[src/rtl/mux_pipe_multi.sv]
// Merges one unbuffered "in" stream with NFWD FIFO-buffered forward streams onto a single
// ENA/RDY output, using fixed-priority or round-robin arbitration.
module mux_pipe_multi #(
  parameter  int WIDTH = 128,
  parameter  int NFWD  = 2,
  parameter  int DEPTH = 4,
  parameter  int RR    = 0,
  localparam int CW    = $clog2(DEPTH + 1)
) (
  input  logic                   CLK,
  input  logic                   RST,
  input  logic                   in_enq__ENA,
  input  logic [WIDTH-1:0]       in_enq_v,
  output logic                   in_enq__RDY,
  input  logic [NFWD-1:0]        forward_enq__ENA,
  input  logic [NFWD*WIDTH-1:0]  forward_enq_v,
  output logic [NFWD-1:0]        forward_enq__RDY,
  output logic [NFWD*CW-1:0]     forward_count,
  output logic                   out_enq__ENA,
  output logic [WIDTH-1:0]       out_enq_v,
  input  logic                   out_enq__RDY
);

  localparam int PW = (DEPTH > 1) ? $clog2(DEPTH) : 1;
  localparam int NS = NFWD + 1;
  localparam int SW = $clog2(NS);

  logic [WIDTH-1:0] mem [NFWD][DEPTH];
  logic [PW-1:0]    wr_ptr [NFWD];
  logic [PW-1:0]    rd_ptr [NFWD];
  logic [CW-1:0]    count  [NFWD];
  logic [SW-1:0]    rr_ptr;

  logic [WIDTH-1:0] head [NFWD];
  logic [NFWD-1:0]  nonempty;
  logic [NFWD-1:0]  not_full;
  logic [NFWD-1:0]  enq;
  logic [NFWD-1:0]  deq;
  logic [NS-1:0]    eligible;
  logic [SW-1:0]    start;
  logic [2*NS-1:0]  elig_dbl;
  logic [2*NS-1:0]  ne_dbl;
  logic [NS-1:0]    elig_rot;
  logic [NS-1:0]    ne_rot;
  logic [SW-1:0]    first_k;
  logic [SW:0]      gsum;
  logic [SW-1:0]    pos_in;
  logic [SW-1:0]    grant;
  logic [SW-1:0]    rr_next;
  logic             any_eligible;
  logic             in_blocked;
  logic             xfer;
  logic [WIDTH-1:0] payload;

  function automatic logic [PW-1:0] bump(input logic [PW-1:0] p);
    return (p == PW'(DEPTH - 1)) ? '0 : p + PW'(1);
  endfunction

  always_comb begin
    for (int i = 0; i < NFWD; i++) begin
      nonempty[i] = (count[i] != '0);
      not_full[i] = (count[i] < CW'(DEPTH));
      head[i]     = mem[i][rd_ptr[i]];
      enq[i]      = forward_enq__ENA[i] & not_full[i];
    end
  end

  // Both sources and FIFO occupancy are rotated so that position 0 is the
  // highest-priority source in the current order; arbitration then scans upward.
  always_comb begin
    eligible     = {in_enq__ENA, nonempty};
    start        = (RR != 0) ? rr_ptr : '0;
    elig_dbl     = {eligible, eligible} >> start;
    ne_dbl       = {1'b0, nonempty, 1'b0, nonempty} >> start;
    elig_rot     = elig_dbl[NS-1:0];
    ne_rot       = ne_dbl[NS-1:0];
    any_eligible = |eligible;
    first_k      = '0;
    for (int k = NS - 1; k >= 0; k--) begin
      if (elig_rot[k]) first_k = SW'(k);
    end
    gsum  = {1'b0, start} + {1'b0, first_k};
    grant = (gsum >= (SW + 1)'(NS)) ? SW'(gsum - (SW + 1)'(NS)) : gsum[SW-1:0];
    pos_in     = SW'(NFWD) - start;
    in_blocked = 1'b0;
    for (int k = 0; k < NS; k++) begin
      if ((SW'(k) < pos_in) && ne_rot[k]) in_blocked = 1'b1;
    end
    rr_next = (grant == SW'(NFWD)) ? '0 : grant + SW'(1);
  end

  always_comb begin
    payload = in_enq_v;
    for (int i = 0; i < NFWD; i++) begin
      if (grant == SW'(i)) payload = head[i];
    end
  end

  always_comb begin
    xfer = any_eligible & out_enq__RDY & ~RST;
    for (int i = 0; i < NFWD; i++) begin
      deq[i] = xfer & (grant == SW'(i));
    end
  end

  // Everything visible is forced to zero while reset is held, not just after the edge.
  always_comb begin
    in_enq__RDY  = ~RST & out_enq__RDY & ~in_blocked;
    out_enq__ENA = ~RST & any_eligible;
    out_enq_v    = (RST || !any_eligible) ? '0 : payload;
    for (int i = 0; i < NFWD; i++) begin
      forward_enq__RDY[i]         = ~RST & not_full[i];
      forward_count[i*CW +: CW]   = RST ? '0 : count[i];
    end
  end

  always_ff @(posedge CLK) begin
    for (int i = 0; i < NFWD; i++) begin
      if (enq[i]) mem[i][wr_ptr[i]] <= forward_enq_v[i*WIDTH +: WIDTH];
    end
  end

  always_ff @(posedge CLK) begin
    if (RST) begin
      for (int i = 0; i < NFWD; i++) begin
        wr_ptr[i] <= '0;
        rd_ptr[i] <= '0;
        count[i]  <= '0;
      end
      rr_ptr <= '0;
    end else begin
      for (int i = 0; i < NFWD; i++) begin
        if (enq[i]) wr_ptr[i] <= bump(wr_ptr[i]);
        if (deq[i]) rd_ptr[i] <= bump(rd_ptr[i]);
        case ({enq[i], deq[i]})
          2'b10:   count[i] <= count[i] + CW'(1);
          2'b01:   count[i] <= count[i] - CW'(1);
          default: count[i] <= count[i];
        endcase
      end
      if (xfer) rr_ptr <= rr_next;
    end
  end

endmodule

[config.mk]
export PLATFORM = ihp-sg13g2
export DESIGN_NAME = mux_pipe_multi
export DESIGN_NICKNAME = d
export VERILOG_FILES = /design/src/rtl/mux_pipe_multi.sv
export SDC_FILE = /design/constraint.sdc
export NUM_CORES = 1
export LEC_CHECK = 0
export ABC_AREA = 1
export BUFFER_PORTS_ARGS = -buffer_cell sg13g2_buf_2
export CAP_MARGIN = 20
export CORE_MARGIN = 25
export CORE_UTILIZATION = 53
export DETAILED_ROUTE_END_ITERATION = 8
export PLACE_DENSITY = 0.78
export SYNTH_ARGS = -nofsm -noshare
export SYNTH_HDL_FRONTEND = slang
export SYNTH_SLANG_ARGS = --single-unit
[constraint.sdc]
create_clock -name CLK -period 1.1 [get_ports CLK]
set_input_delay 0.165 -clock CLK [delete_from_list [all_inputs] [get_ports CLK]]
set_output_delay 0.165 -clock CLK [all_outputs]
set_load 0.02 [all_outputs]
==> metrics.txt, run 1 <==
status finished with violations; failing checks fanout limit, setup timing; leading area contributor after synthesis dfrbpq_1; Commonest cells post-synth o21ai_1, nand2_1, dfrbpq_1; drt via density about 6.4; drt drc 0; PwrDens 1350 nW/um2; initial antenna violation count 0; main area contributors after synthesis dfrbpq_1, o21ai_1, nand2_1; Max H-tree Level 5; Layout Utilization slightly below 80%; period utilization 204%; Final Hold Fails 0; synthesized area between 90000 and 100000 um2; DR vias 53200; Root Driver buf_16; share of cells above drive strength 1 21.7%; syn avg cell area 16.2 um2; I/O Buffers approximately 530; Metal3 wire len roughly 120 mm; Hold Path Class primary input to register; starting DRC count in detailed routing ~5900; Cell variety after synth 25; number of CTS-inserted buffers 179; largest net degree at the start of global routing 17; ys flop type dfrbpq_1; yosys warns 1; worst slew pin tran roughly 0.46 ns; CP Launch Type register; filler cell count 5934; leakage dissipation around 3700 nW; WL per Instance between 30 and 40 um; Post-Syn Instances approximately 5600; height of the die 462 um; Final TNS setup -186.90 ns; top-count cell post-synth o21ai_1; crit-path max FO 5; gpl congestion about 0.58; final wirelength approximately 290 mm; drt first pass iters 5; fmax around 450 MHz; RSZ-0062 raised after global routing yes; Well Taps 0; Final Setup Violations ~1000; headroom to the max-slew limit approximately four fifths; GRT Util Overall 16.0%; hold slack between 0.07 and 0.08 ns; Die Width 462 um; Synth top area share around 56%; fin worst setup slack -1.14 ns; Final nets 8705; vias in the first global route about 50000; Max IR drop VDD slightly below 80 mV; Clock Path Buffers 4; ant diodes 0; final antenna-violating net count 0; first-pass GRT wire length 396 mm; Layout area overhead 46.0%; CTS tree done; DRT Metal2 WL 132 mm; core area 168000 um2; CP endpoint kind output port; fin crit period 2.24 ns; Initial Util a little over half; WL Metal4 ~39 mm; Worst Path Required 0.94 ns; Sink Count about 1000; Fin Clk Skew ~0.015 ns; total power between 0.15 and 0.2 W; Clk pin slew, worst setup/hold paths about 0.030 ns; row count between 100 and 150; pins over their slew limit 0; Worst-Skew Late Latency about 0.42 ns; WS Path Type register to output port; sequential fraction of the synthesis area between 50% and 60%; crit path DAT about 2.1 ns; max-fanout violation count 1; num ports ~530; Detailed Place HPWL between 150 and 200 mm; Max Cap Viol 0; Synth Register Bits approximately 1000; GR Overflow Total 0; die area between 200000 and 250000 um2
-- worst max-delay path, stage by stage (launching register included) --
cell and delay, ns:
dfrbpq_2 0.20, buf_8 0.09, buf_16 0.08, buf_8 0.07, buf_16 0.07, buf_16 0.07, buf_16 0.07, buf_16 0.07
o21ai_1 0.10, a21oi_1 0.06, a221oi_1 0.19, buf_2 0.17, nand2_2 0.08, o21ai_1 0.10, a21oi_2 0.13, buf_8 0.10
-- timing repair --
item / CTS / global route
resized for setup: 456 / 241
gates cloned: 0 / 0
pin swaps: 211 / 206
hold buffers: 250 / 1
endpoints found under the setup margin: 1172 / 1168
setup buffers: 94 / 76
hold endpoints to repair: 932 / 2
-- layer usage --
layer	track usage [%]	part of all wire, %	vias to the layer above
Metal5	0.0850	0.45	-
Metal1	-	-	24100
Metal2	37.7	45	24900
Metal4	3.62	13	154
Metal3	24.3	41	4017
-- worst paths after layout --
kind / from / to / slack (ns) / depth (start not counted)
worst max-delay path: rd_ptr[0][0] / out_enq_v[112] / -1.14 / 15
worst min-delay path: forward_enq_v[218] / mem[0][602] / 0.07 / 3
worst max register to register: rd_ptr[0][0] / rd_ptr[0][1] / -1.03 / 25
worst min register to register: mem[0][277] / mem[0][277] / 0.28 / 2
-- flip-flops by register name, summed over array words and instances, names as in the netlist --
register / flops
wr_ptr: 4
rd_ptr: 4
mem: 1024
count: 6
-- stage by stage --
stage / std cells / instance area, um2 / setup WS [ns]
after floorplan: 6601 / 98600 / -0.0699
after global placement: 7731 / 112000 / -0.687
after detailed placement: 7743 / 112000 / -0.762
after CTS: 8259 / 129000 / -1.02
after global routing: 8316 / 132000 / -1.26
final: 8316 / 132000 / -1.14
-- cells by family after synthesis --
kind of cell / after synthesis / synth area share [%]
flip-flops: 1038 / 56.4
AO/OA/AOI/OAI: 1917 / 20.2
buffers and inverters: 887 / 8.70
other: 1 / 0.00805
XOR/XNOR: 1 / 0.0161
AND/OR/NAND/NOR: 1720 / 14.7
-- area by class of cell --
| cell class | instances | area [um2] | share of cell area (%) |
|---|---|---|---|
| inverters | 415 | 2350 | 1.79 |
| flip-flops and latches | 1038 | 50900 | 38.7 |
| clock buffers | 181 | 8210 | 6.24 |
| repair buffers | 2005 | 30300 | 23.0 |
| multi-input cells | 3638 | 32300 | 24.6 |
| tie cells | 1038 | 7530 | 5.72 |
| clock inverters | 1 | 7.26 | 0.00552 |
-- cell usage in the layout, fill, tap and decap left out, types with 45 or more instances in the layout --
cell           count
o21ai_1         1394
nand2_1         1089
tiehi           1038
dfrbpq_1        1029
buf_2            639
inv_1            400
buf_8            363
buf_1            359
buf_16           296
buf_4            278
a22oi_1          264
dlygate4sd3_1    251
nand3_1          194
nand2b_1         183
nor2_1           120
a21oi_1          118
a21oi_2           80
nor2_2            79
a221oi_1          61
nand2_2           45
-- power by group --
group          switching, W  total [W]  internal, W
clock                0.0123     0.0363       0.0240
sequential          0.00533     0.0750       0.0697
combinational        0.0353     0.0669       0.0315
Power figures use the tool's default switching activity.
==> inputs of run 2 (changes only) <==
Settings changed: CORE_UTILIZATION 53 to 45, PLACE_DENSITY 0.78 to 0.68.
==> run 2 against run 1 <==
Total power is 1.6% lower. The run still ends with fanout limit, setup timing unresolved. Combinational power is 3.0% lower. Design area is 2.7% higher.
==> metrics.txt, run 2 (same netlist as run 1, synthesis figures left out) <==
core area 199000 um2 (+19%); num ports 528 (unchanged); commonest non-fill, non-tap cell in the layout o21ai_1; DRT Metal2 WL 126 mm (-4.5%); status finished with violations; Max Cap Viol 0 (unchanged); hold path cells 3 (unchanged); WS Path Type register to output port; Multi-input gate area 32600 um2 (+0.83%); largest net degree at the start of global routing 17 (unchanged); Layout Utilization 67.8% (-10 points); Die Width 498 um (+7.6%); I/O Buffers 527 (unchanged); initial antenna violation count 0 (unchanged); Detailed Place HPWL 198 mm (+2.0%); worst slew pin tran 0.361 ns (-0.0998 ns); Initial Util 45.2% (-8.4 points); period utilization 183% (-21 points); most frequent cells in the layout o21ai_1, tiehi, nand2_1, dfrbpq_1, buf_2; Max H-tree Level 5 (unchanged); drt drc 0 (unchanged); Final TNS setup -163.82 ns (+23.08 ns); WL Metal4 14.9 mm (-61%); placed cells 7827 (+1.1%); Well Taps 0 (unchanged); FF+latch area 50900 um2 (about the same); leakage dissipation 5380 nW (+45%); CP delay by family, top buffers and inverters; failing checks fanout limit, setup timing; Clk pin slew, worst setup/hold paths 0.03 ns (about the same); Non-Filler Instances 8354 (+0.46%); Worst path slowest cell dfrbpq_2; pins over their slew limit 0 (unchanged); fmax 497 MHz (+11%); Root Driver buf_16; hold slack 0.0896 ns (+0.0168 ns); Largest register FFs 1024 (unchanged); Worst-Skew Late Latency 0.42 ns (about the same); cell mode on critical path buf_8; GR Overflow Total 0 (unchanged); Sink Count 1038 (unchanged); slowest stage delay, CP 0.23 ns (+0.03 ns); crit-path max FO 7 (+2); RSZ-0062 raised after global routing yes; ant diodes 0 (unchanged); crit path DAT 1.85 ns (-0.23 ns); row count 118 (+9.3%); Final nets 8743 (+0.44%); drt via density 5.79 (-9.5%); Hold Path Class primary input to register; number of CTS-inserted buffers 179 (unchanged); Worst Path Required 0.94 ns (about the same); gpl congestion 0.549 (-5.7%); Layout area overhead 49.9%; Fin Clk Skew 0.0105 ns (-0.00476 ns); first-pass GRT wire length 364 mm (-8.1%); fin worst setup slack -0.912 ns (+0.231 ns); CTS tree done; Clock Path Buffers 4 (unchanged); Final Hold Fails 0 (unchanged); die area 248000 um2 (+16%); WL per Instance 30.8 um (-12%); final antenna-violating net count 0 (unchanged); fin crit period 2.01 ns (-0.231 ns); GRT Util Overall 12.6% (-3.4 points); FF-to-FF path depth 14 (-44%); CP Cell Sequence buf_16 > buf_1 > buf_8 > buf_8 > buf_4 > buf_1 > a21oi_1 > a221oi_1 > nand2_1 > o21ai_1 > a21oi_2 > buf_8; max-fanout violation count 1 (unchanged); CP Buf/Inv Count 7 (-2); CP Launch Type register; register-to-register setup slack -0.35 ns (+0.68 ns); Final Setup Violations 1077 (+3.3%); final wirelength 257 mm (-12%); top sig layer Metal5; share of cells above drive strength 1 23.2% (+1.5 points); DR vias 48300 (-9.1%); CP endpoint kind output port; total power 0.175 W (-1.6%); Metal3 wire len 116 mm (-2.6%); starting DRC count in detailed routing 3479 (-41%); height of the die 498 um (+7.6%); Max IR drop VDD 32.4 mV (-59%); filler cell count 8900 (+50%); PwrDens 1300 nW/um2 (-4.2%); headroom to the max-slew limit 85.6% (+4.0 points); vias in the first global route 48000 (-4.1%); path length in cells of the critical path 12 (-3); drt first pass iters 5 (unchanged)
==> run 2: path summary, 6_finish.rpt <==
path	startpoint	to
max	rd_ptr[0][0]	out_enq_v[51]
min	forward_enq_v[29]	mem[0][285]
max reg2reg	count[1][1]	count[1][0]
min reg2reg	mem[0][480]	mem[0][480]
==> run 2: metrics by stage <==
stage	worst slack, ns	instance area [um2]
after detailed placement	-0.685	113000
after global routing	-1.08	135000
after floorplan	-0.0699	98600
after CTS	-0.970	129000
final	-0.912	135000
after global placement	-0.622	113000
==> run 2: worst min-delay path: cells and delay by family <==
kind            cells  cell delay, ns
buf+inv             2            0.21
compound gates      1            0.08
==> run 2: repair_timing <==
item / CTS / global route
gates resized for setup: 343 / 529
hold buffers: 254 / 2
pin swaps: 209 / 238
endpoints found under the hold margin: 1009 / 3
setup buffers: 44 / 69
endpoints found under the setup margin: 1154 / 1169
==> run 2: cell type report <==
class                   instances  share of cell area (%)
clock buffers                 181                    6.07
clock inverters                 1                 0.00537
inverters                     415                    1.73
multi-input cells            3638                    24.1
flip-flops and latches       1038                    37.6
tie cells                    1038                    5.57
repair buffers               2043                    24.9
==> run 2: per-layer routing <==
layer   up-vias  global-route usage [%]
Metal5        -                  0.0284
Metal4       34                   0.782
Metal3     1740                    21.2
Metal2    22400                    29.2
Metal1    24200                       -
==> run 2: where the power goes <==
part / internal [W] / total [W] / switching, W
sequential: 0.0697 / 0.0745 / 0.00482
clock: 0.0240 / 0.0359 / 0.0119
combinational: 0.0319 / 0.0649 / 0.0330
total: 0.126 / 0.175 / 0.0498
==> inputs of run 3 (changes only) <==
Settings changed: MAX_ROUTING_LAYER set to Metal4.
==> run 3 against run 2 <==
Critical endpoint is now out_enq_v[59]. Setup slack lost 0.048 ns. Routed wire length grew 0.59%. Core utilization grew 0.86 points. Global-route usage increased by 4.8 points. Critical path depth up 1. Sequential share of layout area is 0.47 points lower. Flip-flop and latch count is the same. Clock skew grew 0.00067 ns. Design area grew 1.3%. Total power grew 0.36%. The run still ends with fanout limit, setup timing unresolved. Register-to-register slack barely moved. Cell count is essentially flat.
==> metrics.txt, run 3 (same netlist as run 1, synthesis figures left out) <==
gr busiest metal Metal2; Clock Path Buffers 4 (unchanged); Final Setup Violations 1078 (+0.093%); share of cells above drive strength 1 23.7% (+0.50 points); Final Hold Fails 0 (unchanged); CP Buf/Inv Count 8 (+1); DR vias 48500 (+0.23%); ant diodes 0 (unchanged); CTS tree done; drt drc 0 (unchanged); I/O Buffers 527 (unchanged); largest net degree at the start of global routing 17 (unchanged); switch share 28.4% (about the same); commonest non-fill, non-tap cell in the layout o21ai_1; Detailed Place HPWL 198 mm (unchanged); Well Taps 0 (unchanged); CP endpoint kind output port; Final TNS setup -166.29 ns (-2.47 ns); drt via density 5.79 (+0.13%); Max Cap Viol 0 (unchanged); CP delay by family, top buffers and inverters; register share of total power 42.4% (about the same); die area 248000 um2 (unchanged); RSZ-0062 raised after global routing yes; final antenna-violating net count 0 (unchanged); Worst-Skew Late Latency 0.42 ns (about the same); fmax 486 MHz (-2.3%); Worst path slowest cell nand3_1; GRT Util Overall 17.4% (+4.8 points); row count 118 (unchanged); Crit Reg-Reg Startpoint count[1][1]; hold path startpoint forward_enq_v[29]; leakage dissipation 5340 nW (-0.74%); Sink Count 1038 (unchanged); period utilization 187% (+4.3 points); Fin Clk Skew 0.0112 ns (+0.000671 ns); Final nets 8751 (+0.092%); fin worst setup slack -0.960 ns (-0.0478 ns); CP Launch Type register; Layout area overhead 51.8%; vias in the first global route 48400 (+0.97%); Switching Power 0.0500 W (+0.33%); cell mode on critical path buf_16; max-fanout violation count 1 (unchanged); Internal 0.126 W (+0.37%); number of CTS-inserted buffers 179 (unchanged); most frequent cells in the layout o21ai_1, tiehi, dfrbpq_1, nand2_1, buf_2; worst slew pin tran 0.374 ns (+0.0134 ns); gpl congestion 0.687 (+25%); grt Metal4 use 0.626% (-0.16 points); status finished with violations; initial antenna violation count 0 (unchanged); crit-path max FO 8 (+1); Root Driver buf_16; Initial Util 45.2% (unchanged); slowest stage delay, CP 0.25 ns (+0.02 ns); first-pass GRT wire length 366 mm (+0.53%); clock power share 20.4% (about the same); Die Width 498 um (unchanged); WS Path Type register to output port; GR Overflow Total 0 (unchanged); core area 199000 um2 (unchanged); headroom to the max-slew limit 85.1% (-0.54 points); pins over their slew limit 0 (unchanged); Critical path origin rd_ptr[0][0]; Largest register FFs 1024 (unchanged); Max IR drop VDD 41.7 mV (+29%); PwrDens 1290 nW/um2 (-0.90%); fin crit period 2.06 ns (+0.0478 ns); Max H-tree Level 5 (unchanged); failing checks fanout limit, setup timing; final wirelength 259 mm (+0.59%); Hold Path Class primary input to register; CP Cell Sequence buf_16 > buf_4 > inv_8 > buf_16 > buf_16 > buf_16 > buf_8 > nand2b_1 > nand3_1 > nand3_1 > a22oi_1 > nor2_2 > buf_2; num ports 528 (unchanged); drt first pass iters 5 (unchanged); height of the die 498 um (unchanged); total power 0.176 W (+0.36%); Comb pwr share 37.2% (+0.2 points); Worst Path Required 0.94 ns (about the same); starting DRC count in detailed routing 3640 (+4.6%); crit path DAT 1.89 ns (+0.04 ns); Clk pin slew, worst setup/hold paths 0.03 ns (about the same); GR Util Metal3 21.2% (+0.025 points); GR Util Metal2 29.4% (+0.16 points); WL per Instance 31.0 um (+0.50%)
-- run 3: cell count changes in the layout (fill, tap and decap cells not counted), sizes merged --
cell         change
buf              +9
dlygate4sd3      -1
-- run 3: through the flow --
stage                     setup slack (ns)  cells  hold WS (ns)  instance area [um2]  utilization [%]
after floorplan                    -0.0699   6601         0.265                98600                -
after global placement              -0.622   7820         0.273               113000             56.6
after detailed placement            -0.685   7827         0.278               113000             56.6
after CTS                           -0.970   8301       0.00190               129000             64.7
after global routing                 -1.09   8362       0.00123               137000             68.7
final                               -0.960   8362        0.0560               137000             68.7
-- run 3: power groups by stage --
stage	Combinational, W	Sequential, W	Clock [W]
CTS	0.0600	0.0743	0.0359
detailed placement	0.0524	0.0746	0
global route	0.0701	0.0754	0.0374
floorplan	0.0266	0.0731	0
global placement	0.0515	0.0741	0
finish	0.0655	0.0746	0.0359
-- run 3: metal layers --
layer | routed length [um] | vias up | part of all wire (%)
Metal5 | 0 | - | 0
Metal4 | 14900 | 0 | 5.7
Metal3 | 116000 | 1762 | 45
Metal2 | 128000 | 22500 | 49
Metal1 | - | 24200 | -
-- run 3: timing repair --
action                                   CTS  global route
endpoints found under the hold margin   1009             1
endpoints found under the setup margin  1154          1169
gates resized for setup                  343           670
pin swaps                                209           253
cloned                                     0             0
hold buffers                             254             1
setup buffers                             44            77
-- run 3: worst paths after layout --
path                        end  slack (ns)  depth (start not counted)
setup / recovery  out_enq_v[59]       -0.96                         13
hold reg to reg     mem[0][390]        0.28                          2
setup reg to reg    count[1][0]       -0.36                         15
hold / removal      mem[0][285]        0.06                          3
-- run 3: final cells by class --
class,instances,area [um2]
clock inverter,1,7.26
inverter,415,2350
tie,1038,7530
fill,8681,62500
sequential,1038,50900
clock buffer,181,8210
timing repair buffer,2051,35200
multi-input combinational,3638,32700
-- run 3: worst register-to-register path, delay by kind of cell (launching register included) --
kind | cells | stage delay [ns]
AND/OR/NAND/NOR | 9 | 0.62
buffers and inverters | 6 | 0.54
flip-flops | 1 | 0.19
